--- config.mk ---
export PLATFORM = ihp-sg13g2
export DESIGN_NAME = axi4l_mem_slave
export DESIGN_NICKNAME = d
export VERILOG_FILES = /design/src/rtl/axi4l_mem_slave_pkg.sv /design/src/rtl/axi4l_mem_slave.sv
export SDC_FILE = /design/constraint.sdc
export NUM_CORES = 1
export LEC_CHECK = 0
export BUFFER_PORTS_ARGS = -buffer_cell sg13g2_buf_4
export CAP_MARGIN = 20
export CORE_MARGIN = 20
export CORE_UTILIZATION = 30
export DETAILED_ROUTE_END_ITERATION = 8
export GPL_TIMING_DRIVEN = 0
export SYNTH_ARGS = -nofsm -noshare
export SYNTH_HDL_FRONTEND = slang
export SYNTH_SLANG_ARGS = --single-unit
--- constraint.sdc ---
create_clock -name clk -period 0.9 [get_ports clk]
set_clock_uncertainty 0.1 [all_clocks]
set_input_delay 0.18 -clock clk [delete_from_list [all_inputs] [get_ports clk]]
set_output_delay 0.18 -clock clk [all_outputs]
set_load 0.01 [all_outputs]
--- src/rtl/axi4l_mem_slave_pkg.sv ---
// Shared definitions for the AXI4-Lite scratch-memory front end and its byte lanes.
package axi4l_mem_slave_pkg;

  typedef enum logic [1:0] {
    W_IDLE = 2'd0,
    W_MEM  = 2'd1,
    W_RESP = 2'd2
  } w_state_e;

  typedef enum logic [1:0] {
    R_IDLE = 2'd0,
    R_MEM  = 2'd1,
    R_RESP = 2'd2
  } r_state_e;

  localparam logic [1:0] RESP_OKAY = 2'b00;

  function automatic int unsigned clog2(input int unsigned n);
    int unsigned r;
    int unsigned v;
    r = 0;
    v = (n > 0) ? n - 1 : 0;
    while (v > 0) begin
      r++;
      v = v >> 1;
    end
    return r;
  endfunction

endpackage

--- src/rtl/axi4l_mem_slave.sv ---
// AXI4-Lite slave that turns single-beat writes/reads into one-cycle accesses on the
// 4-lane byte memory; write and read paths are independent single-outstanding FSMs.
module axi4l_mem_slave
  import axi4l_mem_slave_pkg::*;
#(
  parameter int C_S_AXI_ADDR_WIDTH = 32,
  parameter int C_S_AXI_DATA_WIDTH = 32,
  parameter int C_MEMORY_SIZE      = 512
) (
  input  logic                            clk,
  input  logic                            rst_n,
  input  logic [C_S_AXI_ADDR_WIDTH-1:0]   s_axi_awaddr,
  input  logic                            s_axi_awvalid,
  output logic                            s_axi_awready,
  input  logic [C_S_AXI_DATA_WIDTH-1:0]   s_axi_wdata,
  input  logic [C_S_AXI_DATA_WIDTH/8-1:0] s_axi_wstrb,
  input  logic                            s_axi_wvalid,
  output logic                            s_axi_wready,
  output logic [1:0]                      s_axi_bresp,
  output logic                            s_axi_bvalid,
  input  logic                            s_axi_bready,
  input  logic [C_S_AXI_ADDR_WIDTH-1:0]   s_axi_araddr,
  input  logic                            s_axi_arvalid,
  output logic                            s_axi_arready,
  output logic [C_S_AXI_DATA_WIDTH-1:0]   s_axi_rdata,
  output logic [1:0]                      s_axi_rresp,
  output logic                            s_axi_rvalid,
  input  logic                            s_axi_rready,
  output logic [C_S_AXI_ADDR_WIDTH-1:0]   mem_waddr,
  output logic [C_S_AXI_DATA_WIDTH-1:0]   mem_wdata,
  output logic                            mem_we,
  output logic [C_S_AXI_DATA_WIDTH/8-1:0] mem_be,
  output logic [C_S_AXI_ADDR_WIDTH-1:0]   mem_raddr,
  input  logic [C_S_AXI_DATA_WIDTH-1:0]   mem_rdata
);

  localparam int AW = C_S_AXI_ADDR_WIDTH;
  localparam int DW = C_S_AXI_DATA_WIDTH;
  localparam int SW = C_S_AXI_DATA_WIDTH / 8;

  w_state_e          w_state_q, w_state_d;
  logic              awready_q, awready_d;
  logic              wready_q, wready_d;
  logic              bvalid_q, bvalid_d;
  logic              mem_we_q, mem_we_d;
  logic [AW-1:0]     waddr_q, waddr_d;
  logic [DW-1:0]     wdata_q, wdata_d;
  logic [SW-1:0]     be_q, be_d;

  r_state_e          r_state_q, r_state_d;
  logic              arready_q, arready_d;
  logic              rvalid_q, rvalid_d;
  logic [AW-1:0]     raddr_q, raddr_d;
  logic [DW-1:0]     rdata_q, rdata_d;

  logic              aw_fire, w_fire, ar_fire;

  assign aw_fire = s_axi_awvalid & awready_q;
  assign w_fire  = s_axi_wvalid & wready_q;
  assign ar_fire = s_axi_arvalid & arready_q;

  // A dropped ready doubles as the "channel already captured" flag while in W_IDLE.
  always_comb begin
    w_state_d = w_state_q;
    awready_d = awready_q;
    wready_d  = wready_q;
    bvalid_d  = bvalid_q;
    mem_we_d  = 1'b0;
    waddr_d   = waddr_q;
    wdata_d   = wdata_q;
    be_d      = be_q;
    case (w_state_q)
      W_IDLE: begin
        if (aw_fire) begin
          waddr_d   = s_axi_awaddr;
          awready_d = 1'b0;
        end
        if (w_fire) begin
          wdata_d  = s_axi_wdata;
          be_d     = s_axi_wstrb;
          wready_d = 1'b0;
        end
        if ((!awready_q || aw_fire) && (!wready_q || w_fire)) begin
          w_state_d = W_MEM;
          mem_we_d  = 1'b1;
        end
      end
      W_MEM: begin
        w_state_d = W_RESP;
        bvalid_d  = 1'b1;
      end
      W_RESP: begin
        if (s_axi_bready) begin
          w_state_d = W_IDLE;
          bvalid_d  = 1'b0;
          awready_d = 1'b1;
          wready_d  = 1'b1;
        end
      end
      default: w_state_d = W_IDLE;
    endcase
  end

  always_comb begin
    r_state_d = r_state_q;
    arready_d = arready_q;
    rvalid_d  = rvalid_q;
    raddr_d   = raddr_q;
    rdata_d   = rdata_q;
    case (r_state_q)
      R_IDLE: begin
        if (ar_fire) begin
          raddr_d   = s_axi_araddr;
          arready_d = 1'b0;
          r_state_d = R_MEM;
        end
      end
      R_MEM: begin
        // Captured at the same edge a colliding lane write commits, so old data wins.
        rdata_d   = mem_rdata;
        rvalid_d  = 1'b1;
        r_state_d = R_RESP;
      end
      R_RESP: begin
        if (s_axi_rready) begin
          rvalid_d  = 1'b0;
          arready_d = 1'b1;
          r_state_d = R_IDLE;
        end
      end
      default: r_state_d = R_IDLE;
    endcase
  end

  always_ff @(posedge clk or negedge rst_n) begin
    if (!rst_n) begin
      w_state_q <= W_IDLE;
      awready_q <= 1'b1;
      wready_q  <= 1'b1;
      bvalid_q  <= 1'b0;
      mem_we_q  <= 1'b0;
      waddr_q   <= '0;
      wdata_q   <= '0;
      be_q      <= '0;
      r_state_q <= R_IDLE;
      arready_q <= 1'b1;
      rvalid_q  <= 1'b0;
      raddr_q   <= '0;
      rdata_q   <= '0;
    end else begin
      w_state_q <= w_state_d;
      awready_q <= awready_d;
      wready_q  <= wready_d;
      bvalid_q  <= bvalid_d;
      mem_we_q  <= mem_we_d;
      waddr_q   <= waddr_d;
      wdata_q   <= wdata_d;
      be_q      <= be_d;
      r_state_q <= r_state_d;
      arready_q <= arready_d;
      rvalid_q  <= rvalid_d;
      raddr_q   <= raddr_d;
      rdata_q   <= rdata_d;
    end
  end

  assign s_axi_awready = awready_q;
  assign s_axi_wready  = wready_q;
  assign s_axi_bvalid  = bvalid_q;
  assign s_axi_bresp   = RESP_OKAY;
  assign s_axi_arready = arready_q;
  assign s_axi_rvalid  = rvalid_q;
  assign s_axi_rdata   = rdata_q;
  assign s_axi_rresp   = RESP_OKAY;
  assign mem_waddr     = waddr_q;
  assign mem_wdata     = wdata_q;
  assign mem_we        = mem_we_q;
  assign mem_be        = be_q;
  assign mem_raddr     = raddr_q;

endmodule

--- ihp-sg13g2_excerpts/config.mk ---
# From ihp-sg13g2/config.mk (excerpt)
# The design's config.mk overrides what is set with ?=.
export DONT_USE_CELLS += \
sg13g2_lgcp_1 \
sg13g2_sighold \
sg13g2_slgcp_1 \
sg13g2_dfrbp_2
export CORE_MARGIN ?= 17.5
export PLACE_DENSITY ?= 0.65
export MIN_ROUTING_LAYER    ?= Metal2
export MAX_ROUTING_LAYER    ?= Metal5
--- ihp-sg13g2_excerpts/tech.lef ---
# From ihp-sg13g2/lef/sg13g2_tech.lef (excerpt)
LAYER Metal1
  TYPE ROUTING ;
  DIRECTION HORIZONTAL ;
  PITCH 0.42 ;
  WIDTH 0.16 ;
END Metal1
LAYER Metal2
  TYPE ROUTING ;
  DIRECTION VERTICAL ;
  PITCH 0.48 ;
  WIDTH 0.20 ;
END Metal2
LAYER Metal3
  TYPE ROUTING ;
  DIRECTION HORIZONTAL ;
  PITCH 0.42 ;
  WIDTH 0.20 ;
END Metal3
LAYER Metal4
  TYPE ROUTING ;
  DIRECTION VERTICAL ;
  PITCH 0.48 ;
  WIDTH 0.20 ;
END Metal4
LAYER Metal5
  TYPE ROUTING ;
  DIRECTION HORIZONTAL ;
  PITCH 0.42 ;
  WIDTH 0.20 ;
END Metal5
# From ihp-sg13g2/lef/sg13g2_stdcell.lef (excerpt)
SITE CoreSite
  CLASS CORE ;
  SIZE 0.48 BY 3.78 ;
END CoreSite
--- ihp-sg13g2_excerpts/setRC.tcl ---
# From ihp-sg13g2/setRC.tcl (excerpt)
# Resistance in kohm and capacitance in pF, per um of wire. Final timing uses extracted values instead.
set_layer_rc -layer Metal2 -resistance 2.53519E-03 -capacitance 1.69121E-04
set_layer_rc -layer Metal3 -resistance 1.54329E-03 -capacitance 1.82832E-04
set_layer_rc -layer Metal4 -resistance 6.31424E-04 -capacitance 1.66454E-04
set_layer_rc -layer Metal5 -resistance 6.84051E-04 -capacitance 8.57431E-05
set_wire_rc -signal -resistance 2.07259E-03 -capacitance 1.73072E-04
set_wire_rc -clock -resistance 2.48603E-03 -capacitance 1.44812E-04
--- ihp-sg13g2_excerpts/cells.lib ---
/* Parts of the Liberty data used for synthesis and timing (excerpt, values as in the source).
   Cells: for some kinds of gate, the type with the most total area after synthesis (run 1). Some
   cells of the worst setup path after layout (run 1) are included. Delay tables are given for some
   arcs of that path. Everything else is left out. */
/* ihp-sg13g2/lib/sg13g2_stdcell_typ_1p20V_25C.lib */
library (sg13g2_stdcell_typ_1p20V_25C) {
  delay_model : table_lookup;
  capacitive_load_unit (1,pf);
  leakage_power_unit : "1pW";
  time_unit : "1ns";
  voltage_unit : "1V";
  nom_temperature : 25;
  nom_voltage : 1.2;
  operating_conditions (sg13g2_stdcell_typ_1p20V_25C) {
    process : 1;
    temperature : 25;
    voltage : 1.2;
  }
  lu_table_template (TIMING_DELAY_7x7ds1) {
    variable_1 : input_net_transition;
    variable_2 : total_output_net_capacitance;
  }
  cell (sg13g2_buf_16) {
    area : 45.36;
    pin (X) {
      direction : "output";
      function : "A";
      timing () {
        related_pin : "A";
        timing_sense : positive_unate;
        timing_type : combinational;
        cell_fall (TIMING_DELAY_7x7ds1) {
          index_1 ("0.0186, 0.0966, 0.174, 0.3294, 0.6408, 1.263, 2.5074");
          index_2 ("0.001, 0.3744, 0.624, 1.0368, 1.728, 2.88, 4.8");
          values ( \
            "0.0631229, 0.12956, 0.165312, 0.223308, 0.320019, 0.480939, 0.749005", \
            "0.100157, 0.167888, 0.203552, 0.261638, 0.358405, 0.519348, 0.78702", \
            "0.124746, 0.194519, 0.230303, 0.288416, 0.385101, 0.546034, 0.813954", \
            "0.160312, 0.234926, 0.270804, 0.328902, 0.425571, 0.586231, 0.854067", \
            "0.208986, 0.292811, 0.329244, 0.386726, 0.482565, 0.643289, 0.910704", \
            "0.26891, 0.367907, 0.406347, 0.464199, 0.560185, 0.719694, 0.985989", \
            "0.346639, 0.465055, 0.50836, 0.569306, 0.66554, 0.826143, 1.0922" \
          );
        }
      }
    }
    pin (A) {
      direction : "input";
      capacitance : 0.0170499;
    }
  }
  cell (sg13g2_buf_8) {
    area : 23.5872;
    cell_leakage_power : 692.69;
    pin (X) {
      direction : "output";
      function : "A";
    }
    pin (A) {
      direction : "input";
      capacitance : 0.00856578;
    }
  }
  cell (sg13g2_dfrbpq_1) {
    area : 48.9888;
    cell_leakage_power : 510.516;
    pin (Q) {
      direction : "output";
      function : "IQ";
    }
    pin (CLK) {
      direction : "input";
      capacitance : 0.00276968;
    }
    pin (D) {
      direction : "input";
      capacitance : 0.00141962;
    }
    pin (RESET_B) {
      direction : "input";
      capacitance : 0.00508666;
    }
    ff (IQ,IQN) {
      clear : "RESET_B'";
      clocked_on : "CLK";
      next_state : "D";
    }
  }
  cell (sg13g2_mux2_1) {
    area : 18.144;
    cell_leakage_power : 246.339;
    pin (X) {
      direction : "output";
      function : "(!S*A0)+(S*A1)";
    }
    pin (A0) {
      direction : "input";
      capacitance : 0.00278055;
    }
    pin (A1) {
      direction : "input";
      capacitance : 0.00288461;
    }
    pin (S) {
      direction : "input";
      capacitance : 0.00505031;
    }
  }
  cell (sg13g2_nand3_1) {
    area : 9.072;
    pin (Y) {
      direction : "output";
      function : "!(A*B*C)";
      timing () {
        related_pin : "B";
        timing_sense : negative_unate;
        timing_type : combinational;
        cell_fall (TIMING_DELAY_7x7ds1) {
          index_1 ("0.0186, 0.0966, 0.174, 0.3294, 0.6408, 1.263, 2.5074");
          index_2 ("0.001, 0.0234, 0.039, 0.0648, 0.108, 0.18, 0.3");
          values ( \
            "0.0533148, 0.188643, 0.281644, 0.435409, 0.692412, 1.12095, 1.83511", \
            "0.0793009, 0.223065, 0.316535, 0.470481, 0.727995, 1.15692, 1.87092", \
            "0.0964369, 0.254611, 0.349713, 0.504202, 0.761771, 1.19054, 1.9057", \
            "0.119542, 0.308527, 0.411013, 0.569884, 0.82877, 1.25777, 1.97299", \
            "0.151558, 0.395689, 0.514605, 0.689952, 0.960926, 1.39386, 2.10871", \
            "0.19783, 0.52577, 0.675432, 0.886294, 1.19177, 1.65365, 2.38264", \
            "0.268195, 0.709684, 0.911292, 1.18024, 1.55747, 2.09096, 2.88425" \
          );
        }
      }
    }
    pin (A) {
      direction : "input";
      capacitance : 0.00287977;
    }
    pin (B) {
      direction : "input";
      capacitance : 0.00300949;
    }
    pin (C) {
      direction : "input";
      capacitance : 0.00297917;
    }
  }
  cell (sg13g2_nor2_2) {
    area : 10.8864;
    pin (Y) {
      direction : "output";
      function : "!(A+B)";
      timing () {
        related_pin : "A";
        timing_sense : negative_unate;
        timing_type : combinational;
        cell_rise (TIMING_DELAY_7x7ds1) {
          index_1 ("0.0186, 0.0966, 0.174, 0.3294, 0.6408, 1.263, 2.5074");
          index_2 ("0.001, 0.0234, 0.039, 0.0648, 0.108, 0.18, 0.3");
          values ( \
            "0.0393946, 0.106203, 0.15156, 0.226241, 0.351065, 0.55913, 0.905332", \
            "0.0627281, 0.136898, 0.183051, 0.258155, 0.383367, 0.591488, 0.938075", \
            "0.0745904, 0.16073, 0.209575, 0.286174, 0.411712, 0.620061, 0.966714", \
            "0.0886413, 0.198483, 0.254663, 0.338018, 0.468399, 0.678387, 1.02547", \
            "0.103554, 0.253653, 0.325128, 0.424193, 0.570256, 0.792368, 1.14477", \
            "0.12346, 0.326083, 0.422011, 0.551189, 0.728166, 0.984079, 1.36435", \
            "0.151259, 0.4223, 0.551574, 0.725507, 0.961217, 1.27751, 1.72753" \
          );
        }
      }
    }
    pin (A) {
      direction : "input";
      capacitance : 0.00580332;
    }
    pin (B) {
      direction : "input";
      capacitance : 0.00560432;
    }
  }
}
# Use of the excerpt's cells after synthesis (run 1)
[synth_cells_by_type]
columns = ["lib_cell", "n", "area_um2"]
rows = [
  ["dfrbpq_1", 142, 6956.4],
  ["mux2_1", 132, 2395.0],
  ["buf_8", 6, 141.5],
  ["buf_16", 3, 136.1],
  ["nand3_1", 3, 27.2],
  ["nor2_2", 2, 21.8],
  ["other types (12)", 43, 380.9],
  ["all cells", 331, 10059.0],
]

# Worst setup path after layout (run 1), arc by arc
# Loads are pin plus wire capacitance. Wire resistance can move a delay away from a plain table lookup.
[layout_launch]
path_type = "reg-to-reg"
launch_clock_arrival_ns = 0.3620
[layout_arcs]
columns = ["lib_cell", "arc", "edge_in_out", "wire_delay_in_ns", "in_slew_ns", "load_cap_pF", "cell_delay_ns", "out_arrival_ns"]
rows = [
  ["dfrbpq_2", "CLK -> Q", "rise -> fall", 0.0000, 0.0260, 0.0122, 0.1856, 0.5476],
  ["nor2_2", "A -> Y", "fall -> rise", 0.0001, 0.0320, 0.0178, 0.0945, 0.6422],
  ["nand3_1", "B -> Y", "rise -> fall", 0.0002, 0.0903, 0.0167, 0.1775, 0.8199],
  ["buf_8", "A -> X", "fall -> fall", 0.0005, 0.1597, 0.0618, 0.1421, 0.9624],
  ["buf_8", "A -> X", "fall -> fall", 0.0016, 0.0419, 0.0354, 0.0862, 1.0502],
  ["buf_16", "A -> X", "fall -> fall", 0.0005, 0.0286, 0.0550, 0.0774, 1.1281],
  ["mux2_1", "S -> X", "fall -> rise", 0.0002, 0.0259, 0.0091, 0.1438, 1.2721],
]
[layout_path_end]
arrival_ns = 1.2722
t_required_ns = 1.0395
path_slack_ns = -0.2326

==> metrics.txt, run 1 <==
# TYPE chip_impl_metric gauge
chip_impl_info{name="run_status",value="complete, but fails checks"} 1
chip_impl_info{name="violations",value="fanout limit, setup timing"} 1
chip_impl_info{name="most_common_cell_after_layout_fill_and_taps_aside",value="sg13g2_buf_8"} 1
chip_impl_metric{name="total_power",unit="mW"} 34.8
chip_impl_metric{name="synth-seq-cells",unit=""} 142
chip_impl_info{name="cts.root.buffer_cell",value="sg13g2_buf_8"} 1
chip_impl_info{name="global_route.peak_usage_layer",value="Metal2"} 1
chip_impl_metric{name="max_cap_violations",unit=""} 0
chip_impl_metric{name="tapcell.inserted",unit=""} 0
chip_impl_info{name="setup_repair_after_global_routing_missed_its_margin",value="yes"} 1
chip_impl_metric{name="initial_antenna_violation_count",unit=""} 0
chip_impl_info{name="critPathKind",value="flop to flop"} 1
chip_impl_metric{name="initial_utilization",unit="%"} 31.0
chip_impl_metric{name="clk_path_buf_depth",unit=""} 3
chip_impl_info{name="slowest_stage_cell_cp",value="sg13g2_dfrbpq_2"} 1
chip_impl_info{name="cts_tree",value="built"} 1
chip_impl_info{name="final_cell_mix",value="sg13g2_buf_8, sg13g2_buf_1, sg13g2_buf_4"} 1
chip_impl_metric{name="timing.critical_path.arrival",unit="ns"} 1.27
chip_impl_metric{name="area.growth.synth_to_final",unit="%"} 118
chip_impl_metric{name="max_clock_freq",unit="MHz"} 883
chip_impl_metric{name="yosysWarnings",unit=""} 1
chip_impl_metric{name="place_congestion",unit=""} 0.600
chip_impl_metric{name="netlist_area",unit="sq mm"} 0.0101
chip_impl_metric{name="chipHeight",unit="microns"} 223
chip_impl_info{name="largest_family_of_logic_cells_by_synthesized_area",value="multiplexers"} 1
chip_impl_info{name="cell_repeated_most_along_the_worst_path",value="sg13g2_buf_8"} 1
chip_impl_metric{name="grt.total_usage",unit="%"} 8.98
chip_impl_info{name="worst_setup_path_start_kind",value="flop"} 1
chip_impl_metric{name="nets",unit=""} 1138
chip_impl_metric{name="wire_per_inst",unit="microns"} 34.5
chip_impl_metric{name="pins_over_their_fanout_limit",unit=""} 1
chip_impl_metric{name="placementRows",unit=""} 47
chip_impl_metric{name="synth_xor_xnor_area_share",unit="%"} 0
chip_impl_metric{name="worstPathRequired",unit="ns"} 1.04
chip_impl_metric{name="gr-usage-metal2",unit="%"} 23.8
chip_impl_metric{name="path_clk_slew",unit="ns"} 0.03
chip_impl_metric{name="gr-usage-metal3",unit="%"} 12.9
chip_impl_metric{name="drt-initial-drc-count",unit=""} 198
chip_impl_metric{name="numPortBuffers",unit=""} 276
chip_impl_metric{name="die_x",unit="microns"} 223
chip_impl_metric{name="powerDensity",unit="mW/mm^2"} 1590
chip_impl_metric{name="ant_nets",unit=""} 0
chip_impl_metric{name="synth_seq_area_share",unit="%"} 69.2
chip_impl_metric{name="timing.critical_path.slowest_cell_delay",unit="ns"} 0.19
chip_impl_metric{name="report.final.hold_viol_count",unit=""} 0
chip_impl_metric{name="first_pass_grt_wire_length",unit="microns"} 48700
chip_impl_metric{name="layout_setup_ws",unit="ns"} -0.233
chip_impl_metric{name="dieArea",unit="sq mm"} 0.0498
chip_impl_metric{name="design.portCount",unit=""} 281
chip_impl_metric{name="ctsHtreeMaxLevel",unit=""} 5
chip_impl_metric{name="via_count_of_the_first_global_routing_pass",unit=""} 5648
chip_impl_metric{name="cp_max_fo",unit=""} 8
chip_impl_metric{name="yosys-mux-area-fraction",unit="%"} 23.8
chip_impl_metric{name="report.final.setup_viol",unit=""} 266
chip_impl_metric{name="detailed_place_hpwl",unit="microns"} 21600
chip_impl_metric{name="n_antenna_cell",unit=""} 0
chip_impl_info{name="timing.critical_path.cells",value="nor2_2 -> nand3_1 -> buf_8 -> buf_8 -> buf_16 -> mux2_1"} 1
chip_impl_metric{name="ys_types",unit=""} 18
chip_impl_metric{name="routed_wire_length",unit="microns"} 34800
chip_impl_metric{name="synth_cells",unit=""} 331
chip_impl_metric{name="route.vias.total",unit=""} 5190
chip_impl_metric{name="layout_min_cycle_time",unit="ns"} 1.13
chip_impl_metric{name="worst_slew_pin_slew",unit="ns"} 0.254
chip_impl_metric{name="detail_route.first_pass.iterations",unit=""} 4
chip_impl_info{name="endpoint_kind",value="flop"} 1
chip_impl_metric{name="drcViolationCount",unit=""} 0
chip_impl_metric{name="synthesized_area_fraction_occupied_by_ao_oa_aoi_and_oai_cells",unit="%"} 1.30
chip_impl_metric{name="static-leakage-power",unit="nW"} 1010
chip_impl_metric{name="grt_max_degree",unit=""} 17
chip_impl_metric{name="overflow",unit=""} 0
chip_impl_metric{name="layout-drive-gt1-share",unit="%"} 52.7
chip_impl_metric{name="cts_made_buffers",unit=""} 49
chip_impl_metric{name="worstSkewPairLatency",unit="ns"} 0.36
chip_impl_metric{name="cts.sinks",unit=""} 142
chip_impl_metric{name="slew_headroom",unit="%"} 89.9
chip_impl_metric{name="placeableCoreArea",unit="sq mm"} 0.0325
chip_impl_metric{name="irDropWorstVdd",unit="mV"} 16.7
chip_impl_metric{name="layout_worst_path_cycle_share",unit="%"} 126
chip_impl_metric{name="vias_per_cell",unit=""} 5.13
chip_impl_metric{name="grt_util_metal4",unit="%"} 0.347
chip_impl_info{name="hp-class",value="input pin to flop"} 1
chip_impl_metric{name="post_synth.cell_area_avg",unit="sq um"} 30.4
chip_impl_metric{name="timing_max_transition_violations_final",unit=""} 0
chip_impl_metric{name="final_util",unit="%"} 67.4
chip_impl_metric{name="synthSimpleGateAreaFrac",unit="%"} 1.12
[layout make-up]
| type | count | area (sq um) |
|---|---|---|
| Fill cell | 1237 | 10600 |
| Timing Repair Buffer | 614 | 9840 |
| Sequential cell | 142 | 7210 |
| Multi-Input combinational cell | 158 | 2640 |
| Clock buffer | 49 | 1500 |
| Buffer | 19 | 526 |
| Inverter | 11 | 85.3 |
| Clock inverter | 14 | 76.2 |
| Tie cell | 4 | 29.0 |
[registers in the layout (all words and copies together), names as in the netlist, 2 cells and up]
| register | count |
|---|---|
| mem_be | 4 |
| mem_raddr | 32 |
| mem_waddr | 32 |
| mem_wdata | 32 |
| r_state_q | 2 |
| s_axi_rdata | 32 |
| w_state_q | 2 |
[metal layers]
layer   vias up  part of all wire [%]  wire (microns)
Metal1     2624                     -               -
Metal2     2488                    57           20000
Metal3       78                    40           14100
Metal4        0                   2.1             741
Metal5        -                     0               0
[stage by stage]
| stage | TNS, ns | setup WS [ns] | cell area (sq um) | hold WS (ns) | cells |
|---|---|---|---|---|---|
| 6_report | -19.99 | -0.233 | 21900 | 0.121 | 1011 |
| 5_1_grt | -33.58 | -0.307 | 21900 | 0.117 | 1011 |
| 4_1_cts | -20.27 | -0.218 | 21200 | 0.117 | 959 |
| 3_5_place_dp | -97.85 | -0.655 | 14400 | 0.211 | 650 |
| 3_3_place_gp | -85.00 | -0.585 | 14100 | 0.196 | 610 |
| 2_1_floorplan | -0.882 | -0.0175 | 10100 | 0.177 | 334 |
[cell usage after synthesis, drive strengths merged]
master | count | share of area [%]
dfrbpq | 142 | 69
inv | 11 | 0.63
nand3 | 3 | 0.27
mux2 | 132 | 24
buf | 19 | 3.9
a21oi | 5 | 0.45
nand2b | 2 | 0.18
tielo | 1 | 0.072
nand4 | 1 | 0.11
o21ai | 7 | 0.63
nand2 | 3 | 0.22
nand3b | 1 | 0.13
a22oi | 2 | 0.22
nor2 | 2 | 0.22
[kinds of logic (layout without fill, tap and decap cells)]
family | after synthesis | count (layout)
flops | 142 | 142
compound gates | 14 | 14
other cells | 1 | 4
simple gates | 12 | 12
buf+inv | 30 | 707
mux | 132 | 132
[worst paths after layout]
check	slack, ns	to	from	cells past startpoint
hold / removal	0.12	mem_waddr[0]	s_axi_awvalid	4
min in group asynchronous	0.24	mem_raddr[21]	rst_n	3
hold reg to reg	0.23	mem_waddr[29]	mem_waddr[29]	1
setup reg to reg	-0.23	mem_waddr[20]	w_state_q[0]	6
setup / recovery	-0.23	mem_waddr[20]	w_state_q[0]	6
max in group asynchronous	0.07	mem_wdata[20]	rst_n	4
[critical path, delay by kind of cell (launching register included)]
| kind | cells | cell delay (ns) |
|---|---|---|
| mux | 1 | 0.14 |
| simple gates | 2 | 0.27 |
| buf+inv | 3 | 0.31 |
| flops | 1 | 0.19 |
[where the power goes]
part           internal, mW  switching (mW)
logic                  8.75            3.50
registers              13.3            1.66
clock network          5.31            2.35
total                  27.3            7.51
[repair_timing]
| item | CTS | global route |
|---|---|---|
| pin swaps | 5 | 4 |
| hold buffers | 137 | 0 |
| gates cloned | 0 | 0 |
| endpoints found under the hold margin | 139 | 0 |
| gates resized for setup | 355 | 48 |
| setup buffers | 109 | 55 |
| endpoints found under the setup margin | 344 | 304 |
No activity file was read; power rests on OpenSTA's default activity.
==> inputs of run 2 (changes only) <==
--- a/config.mk
+++ b/config.mk
@@ -10,7 +10,7 @@
 export CORE_MARGIN = 20
 export CORE_UTILIZATION = 30
 export DETAILED_ROUTE_END_ITERATION = 8
-export GPL_TIMING_DRIVEN = 0
+export GPL_TIMING_DRIVEN = 1
 export SYNTH_ARGS = -nofsm -noshare
 export SYNTH_HDL_FRONTEND = slang
 export SYNTH_SLANG_ARGS = --single-unit
==> constraint.sdc (replaced) <==
create_clock -name clk -period 1.1 [get_ports clk]
set_clock_uncertainty 0.1 [all_clocks]
set_input_delay 0.22 -clock clk [delete_from_list [all_inputs] [get_ports clk]]
set_output_delay 0.22 -clock clk [all_outputs]
set_load 0.01 [all_outputs]
==> run 2 against run 1 <==
The run ends with fanout limit unresolved. Critical path depth decreased by 1. Wire length is 18% lower. Non-clock buffer count fell by 161. Clock power is 19% lower. Via count is 15% lower. Hold slack got worse by 0.039 ns. Power fell by 32%. Worst setup slack better by 0.24 ns. Cell area fell by 17%. Count of clock-buffer cells in the layout unchanged. Core utilization is 12 points lower. Global-route usage decreased by 1.4 points.
==> metrics.txt, run 2 (synthesis results as in run 1) <==
# TYPE chip_impl_metric gauge
chip_impl_info{name="cts_tree",value="built"} 1
chip_impl_metric{name="cts.sinks",unit=""} 142
chip_impl_metric{name="layout_worst_path_cycle_share",unit="%"} 99.4
chip_impl_metric{name="placementRows",unit=""} 47
chip_impl_info{name="most_common_cell_after_layout_fill_and_taps_aside",value="sg13g2_buf_4"} 1
chip_impl_metric{name="final_util",unit="%"} 55.8
chip_impl_metric{name="worstSkewPairLatency",unit="ns"} 0.36
chip_impl_metric{name="timing.critical_path.arrival",unit="ns"} 1.23
chip_impl_metric{name="report.final.hold_viol_count",unit=""} 0
chip_impl_metric{name="initial_utilization",unit="%"} 31.0
chip_impl_metric{name="layout-drive-gt1-share",unit="%"} 42.4
chip_impl_metric{name="static-leakage-power",unit="nW"} 1130
chip_impl_metric{name="grt_max_degree",unit=""} 17
chip_impl_metric{name="initial_antenna_violation_count",unit=""} 0
chip_impl_info{name="hp-class",value="input pin to asynchronous set/reset pin"} 1
chip_impl_metric{name="timing.setup.tns",unit="ns"} 0
chip_impl_metric{name="grt.total_usage",unit="%"} 7.60
chip_impl_info{name="worst_setup_path_start_kind",value="input pin"} 1
chip_impl_metric{name="slew_headroom",unit="%"} 90.5
chip_impl_metric{name="placeableCoreArea",unit="sq mm"} 0.0325
chip_impl_metric{name="routed_wire_length",unit="microns"} 28700
chip_impl_info{name="setup_repair_after_global_routing_missed_its_margin",value="no"} 1
chip_impl_metric{name="layout_min_cycle_time",unit="ns"} 1.09
chip_impl_info{name="worstReg2RegStart",value="w_state_q[0]"} 1
chip_impl_metric{name="report.final.setup_viol",unit=""} 0
chip_impl_info{name="endpoint_kind",value="flop"} 1
chip_impl_info{name="final_cell_mix",value="sg13g2_buf_4, sg13g2_dfrbpq_1, sg13g2_dlygate4sd3_1"} 1
chip_impl_metric{name="max_clock_freq",unit="MHz"} 915
chip_impl_metric{name="chipHeight",unit="microns"} 223
chip_impl_metric{name="die_x",unit="microns"} 223
chip_impl_metric{name="design.portCount",unit=""} 281
chip_impl_metric{name="detailed_place_hpwl",unit="microns"} 21200
chip_impl_metric{name="place_congestion",unit=""} 0.594
chip_impl_metric{name="irDropWorstVdd",unit="mV"} 11.9
chip_impl_metric{name="n_antenna_cell",unit=""} 0
chip_impl_metric{name="timing_max_transition_violations_final",unit=""} 0
chip_impl_metric{name="max_cap_violations",unit=""} 0
chip_impl_metric{name="ctsHtreeMaxLevel",unit=""} 5
chip_impl_metric{name="first_pass_grt_wire_length",unit="microns"} 41600
chip_impl_metric{name="cp_max_fo",unit=""} 3
chip_impl_metric{name="layout_setup_ws",unit="ns"} 0.00672
chip_impl_metric{name="vias_per_cell",unit=""} 5.18
chip_impl_metric{name="clk_path_buf_depth",unit=""} 3
chip_impl_metric{name="worstPathRequired",unit="ns"} 1.24
chip_impl_info{name="critPathKind",value="input pin to flop"} 1
chip_impl_info{name="violations",value="fanout limit"} 1
chip_impl_metric{name="path_clk_slew",unit="ns"} 0.03
chip_impl_metric{name="numPortBuffers",unit=""} 276
chip_impl_metric{name="nets",unit=""} 977
chip_impl_metric{name="area.growth.synth_to_final",unit="%"} 80.2
chip_impl_metric{name="overflow",unit=""} 0
chip_impl_metric{name="wire_per_inst",unit="microns"} 33.8
chip_impl_metric{name="drt-initial-drc-count",unit=""} 163
chip_impl_metric{name="via_count_of_the_first_global_routing_pass",unit=""} 5116
chip_impl_metric{name="powerDensity",unit="mW/mm^2"} 1310
chip_impl_metric{name="detail_route.first_pass.iterations",unit=""} 4
chip_impl_metric{name="place_worst_setup_slack",unit="ns"} -0.0287
chip_impl_metric{name="route.vias.total",unit=""} 4401
chip_impl_metric{name="tapcell.inserted",unit=""} 0
chip_impl_metric{name="drcViolationCount",unit=""} 0
chip_impl_metric{name="worst_slew_pin_slew",unit="ns"} 0.238
chip_impl_metric{name="ant_nets",unit=""} 0
chip_impl_metric{name="cts_made_buffers",unit=""} 49
chip_impl_info{name="run_status",value="complete, but fails checks"} 1
chip_impl_info{name="cp-startpoint",value="s_axi_awvalid"} 1
chip_impl_info{name="cts.root.buffer_cell",value="sg13g2_buf_8"} 1
chip_impl_metric{name="pins_over_their_fanout_limit",unit=""} 1
chip_impl_metric{name="dieArea",unit="sq mm"} 0.0498
==> run 2: cell count changes in the layout (fill, tap and decap cells not counted), sizes merged <==
cell	change
dlygate4sd3	+1
buf	-162
==> run 2: worst paths after layout <==
kind	to	slack [ns]	cells past startpoint
hold / removal	s_axi_rdata[9]	0.08	2
min in group clk	s_axi_arready	0.21	1
hold reg to reg	s_axi_arready	0.21	1
setup / recovery	w_state_q[0]	0.007	5
max in group asynchronous	s_axi_rdata[24]	0.49	3
setup reg to reg	w_state_q[0]	0.07	4
==> run 2: critical path: stages <==
cell and delay (ns):
sg13g2_dlygate4sd3_1 0.38, sg13g2_buf_4 0.09, sg13g2_o21ai_1 0.10, sg13g2_a21oi_1 0.06
sg13g2_dlygate4sd3_1 0.39
==> run 2: cell type report <==
type	count	area (sq um)
Sequential cell	142	6960
Clock buffer	49	1500
Clock inverter	14	76.2
Tie cell	4	29.0
Multi-Input combinational cell	158	2640
Timing Repair Buffer	472	6850
Inverter	11	67.1
Fill cell	1530	14400
==> run 2: layer usage <==
layer | vias up | global-route usage (%) | wire length, microns
Metal2 | 2081 | 19.5 | 16300
Metal3 | 24 | 11.7 | 12300
Metal1 | 2296 | - | -
Metal4 | 0 | 0 | 154
Metal5 | - | 0 | 0
==> run 2: timing repair <==
action	in CTS	in global routing
hold buffers	138	0
endpoints found under the hold margin	139	0
endpoints found under the setup margin	3	37
setup buffers	1	0
gates resized for setup	0	9
pin swaps	1	1
==> run 2: metrics by stage <==
stage | instance area (sq um) | power (mW) | hold slack (ns) | instances
5_1_grt | 18100 | 24.7 | 0.0822 | 850
3_3_place_gp | 14200 | 17.1 | 0.200 | 648
4_1_cts | 18100 | 23.8 | 0.0721 | 850
2_1_floorplan | 10100 | 13.2 | 0.180 | 334
3_5_place_dp | 14200 | 17.2 | 0.206 | 648
6_report | 18100 | 23.8 | 0.0819 | 850
==> run 2: report_power, final <==
part	total (mW)	internal [mW]	switching [mW]
logic	6.19	4.02	2.17
registers	11.4	10.4	0.977
clock network	6.20	4.34	1.86
==> inputs of run 3 (changes only) <==
--- a/config.mk
+++ b/config.mk
@@ -7,8 +7,8 @@
 export LEC_CHECK = 0
 export BUFFER_PORTS_ARGS = -buffer_cell sg13g2_buf_4
 export CAP_MARGIN = 20
-export CORE_MARGIN = 20
 export CORE_UTILIZATION = 30
+export CTS_BUF_LIST = sg13g2_buf_8
 export DETAILED_ROUTE_END_ITERATION = 8
 export GPL_TIMING_DRIVEN = 1
 export SYNTH_ARGS = -nofsm -noshare
==> run 3 against run 2 <==
The flow still finishes with violations (fanout limit). Core utilization decreased by 2.3 points. Sequential cell count unchanged. Non-clock buffer count decreased by 9. Hold slack got worse by 0.058 ns. Power decreased by 5.7%. Count of clock-buffer cells in the layout unchanged. Combinational power decreased by 1%. Largest power group unchanged.
==> metrics.txt, run 3 (synthesis results as in run 1) <==
# TYPE chip_impl_metric gauge
chip_impl_info{name="reg2reg_to",value="mem_waddr[29]"} 1
chip_impl_metric{name="cp_max_fo",unit=""} 8
chip_impl_metric{name="design_area",unit="sq mm"} 0.0177
chip_impl_info{name="hp-class",value="input pin to flop"} 1
chip_impl_metric{name="route.vias.total",unit=""} 4317
chip_impl_metric{name="drt-metal2-wl",unit="microns"} 15300
chip_impl_metric{name="drt-initial-drc-count",unit=""} 105
chip_impl_info{name="worstReg2RegStart",value="w_state_q[0]"} 1
chip_impl_metric{name="nets",unit=""} 968
chip_impl_metric{name="dieArea",unit="sq mm"} 0.0476
chip_impl_metric{name="grt_max_degree",unit=""} 17
chip_impl_metric{name="wire_per_inst",unit="microns"} 31.8
chip_impl_metric{name="layout-drive-gt1-share",unit="%"} 44.4
chip_impl_metric{name="path_clk_slew",unit="ns"} 0.03
chip_impl_metric{name="reg2reg_slack",unit="ns"} 0.06
chip_impl_info{name="endpoint_kind",value="flop"} 1
chip_impl_metric{name="hold_depth",unit=""} 2
chip_impl_info{name="violations",value="fanout limit"} 1
chip_impl_metric{name="cts_made_buffers",unit=""} 49
chip_impl_metric{name="initial_utilization",unit="%"} 30.4
chip_impl_metric{name="placeableCoreArea",unit="sq mm"} 0.0331
chip_impl_metric{name="report.final.hold_viol_count",unit=""} 0
chip_impl_metric{name="finalNonFillerCells",unit=""} 841
chip_impl_metric{name="n_antenna_cell",unit=""} 0
chip_impl_metric{name="first_pass_grt_wire_length",unit="microns"} 38600
chip_impl_info{name="hp-start",value="s_axi_wdata[29]"} 1
chip_impl_info{name="cts.root.buffer_cell",value="sg13g2_buf_8"} 1
chip_impl_metric{name="routed-wl-metal3",unit="microns"} 11400
chip_impl_metric{name="design.portCount",unit=""} 281
chip_impl_metric{name="layout_worst_path_cycle_share",unit="%"} 94.8
chip_impl_metric{name="area.growth.synth_to_final",unit="%"} 76.0
chip_impl_metric{name="pins_over_their_fanout_limit",unit=""} 1
chip_impl_metric{name="drcViolationCount",unit=""} 0
chip_impl_metric{name="powerDensity",unit="mW/mm^2"} 1270
chip_impl_metric{name="placementRows",unit=""} 48
chip_impl_info{name="worst_setup_path_start_kind",value="flop"} 1
chip_impl_metric{name="worst_slew_pin_slew",unit="ns"} 0.210
chip_impl_info{name="final_cell_mix",value="sg13g2_buf_4, sg13g2_dfrbpq_1, sg13g2_mux2_1"} 1
chip_impl_metric{name="routed_wire_length",unit="microns"} 26800
chip_impl_metric{name="place_congestion",unit=""} 0.590
chip_impl_metric{name="layout_min_cycle_time",unit="ns"} 1.04
chip_impl_metric{name="initial_antenna_violation_count",unit=""} 0
chip_impl_metric{name="numPortBuffers",unit=""} 276
chip_impl_metric{name="metal4_length",unit="microns"} 61
chip_impl_metric{name="clk_path_buf_depth",unit=""} 3
chip_impl_metric{name="ctsHtreeMaxLevel",unit=""} 5
chip_impl_info{name="most_common_cell_after_layout_fill_and_taps_aside",value="sg13g2_buf_4"} 1
chip_impl_metric{name="ant_nets",unit=""} 0
chip_impl_metric{name="static-leakage-power",unit="nW"} 1180
chip_impl_metric{name="cts.sinks",unit=""} 142
chip_impl_metric{name="slew_headroom",unit="%"} 91.6
chip_impl_metric{name="detailed_place_hpwl",unit="microns"} 20100
chip_impl_metric{name="timing.critical_path.arrival",unit="ns"} 1.12
chip_impl_metric{name="irDropWorstVdd",unit="mV"} 11.5
chip_impl_metric{name="die_x",unit="microns"} 218
chip_impl_metric{name="worstSkewPairLatency",unit="ns"} 0.30
chip_impl_metric{name="vias_per_cell",unit=""} 5.13
chip_impl_metric{name="worstPathRequired",unit="ns"} 1.18
chip_impl_info{name="run_status",value="complete, but fails checks"} 1
chip_impl_metric{name="r2r.worst_path.cells",unit=""} 5
chip_impl_metric{name="placement.cell_area",unit="sq mm"} 0.0144
chip_impl_metric{name="via_count_of_the_first_global_routing_pass",unit=""} 4832
chip_impl_metric{name="report.final.setup_viol",unit=""} 0
chip_impl_metric{name="tapcell.inserted",unit=""} 0
chip_impl_info{name="hold_path_end",value="mem_wdata[29]"} 1
chip_impl_metric{name="max_clock_freq",unit="MHz"} 959
chip_impl_metric{name="timing_max_transition_violations_final",unit=""} 0
chip_impl_metric{name="chipHeight",unit="microns"} 218
chip_impl_metric{name="overflow",unit=""} 0
chip_impl_metric{name="post-place-cells",unit=""} 652
chip_impl_info{name="critPathKind",value="flop to flop"} 1
chip_impl_info{name="cts_tree",value="built"} 1
chip_impl_metric{name="detail_route.first_pass.iterations",unit=""} 4
chip_impl_metric{name="grt.total_usage",unit="%"} 7.25
chip_impl_metric{name="max_cap_violations",unit=""} 0
==> run 3: worst max path at each step <==
stage / from / slack, ns / cells after the start / endpoint
final: w_state_q[0] / 0.06 / 5 / mem_waddr[29]
after detailed placement: s_axi_arvalid / -0.005 / 6 / mem_raddr[9]
after floorplan: w_state_q[1] / 0.16 / 5 / mem_be[0]
after global placement: s_axi_arvalid / 0.01 / 6 / mem_raddr[10]
after global routing: r_state_q[1] / -0.003 / 6 / mem_raddr[1]
after CTS: w_state_q[0] / 0.02 / 6 / mem_wdata[25]
==> run 3: final cells by class <==
type	instances	area, sq um
clock buffer	49	1160
tie	4	29.0
sequential	142	6960
multi-input combinational	158	2640
fill	1642	15400
timing repair buffer	463	6780
clock inverter	14	76.2
inverter	11	65.3
==> run 3: what timing repair did <==
| item | in CTS | in global routing |
|---|---|---|
| hold endpoints to repair | 88 | 36 |
| setup buffers | 0 | 2 |
| setup endpoints to repair | 0 | 47 |
| gates resized for setup | 0 | 6 |
| hold buffers | 88 | 36 |
==> run 3: critical path, cell delays in order, from the launching register on <==
cell,delay [ns]
sg13g2_dfrbpq_2,0.19
sg13g2_nor2_2,0.08
sg13g2_nand3_1,0.12
sg13g2_buf_4,0.13
sg13g2_buf_2,0.15
sg13g2_mux2_1,0.16
==> run 3: metrics by stage <==
stage / worst slack (ns) / hold slack (ns) / TNS (ns) / power, mW / util [%]
final: 0.0574 / 0.0242 / 0 / 22.4 / 53.5
after global placement: 0.00991 / 0.195 / 0 / 17.1 / 43.6
after floorplan: 0.158 / 0.180 / 0 / 13.2 / -
after CTS: 0.0219 / 0.0000596 / 0 / 22.5 / 51.6
after global routing: -0.00284 / -0.000511 / -0.00284 / 23.3 / 53.5
after detailed placement: -0.00477 / 0.203 / -0.00901 / 17.2 / 43.6
==> run 3: power breakdown <==
part           internal [mW]  switching [mW]
logic                   4.02            2.08
clock network           3.29            1.64
registers               10.4           0.980
total                   17.7            4.71
==> run 3: layer usage <==
metal	vias up	part of all wire, %	track usage, %
Metal5	-	0	0
Metal4	0	0.23	0
Metal3	21	43	11.3
Metal2	2013	57	18.4
Metal1	2283	-	-
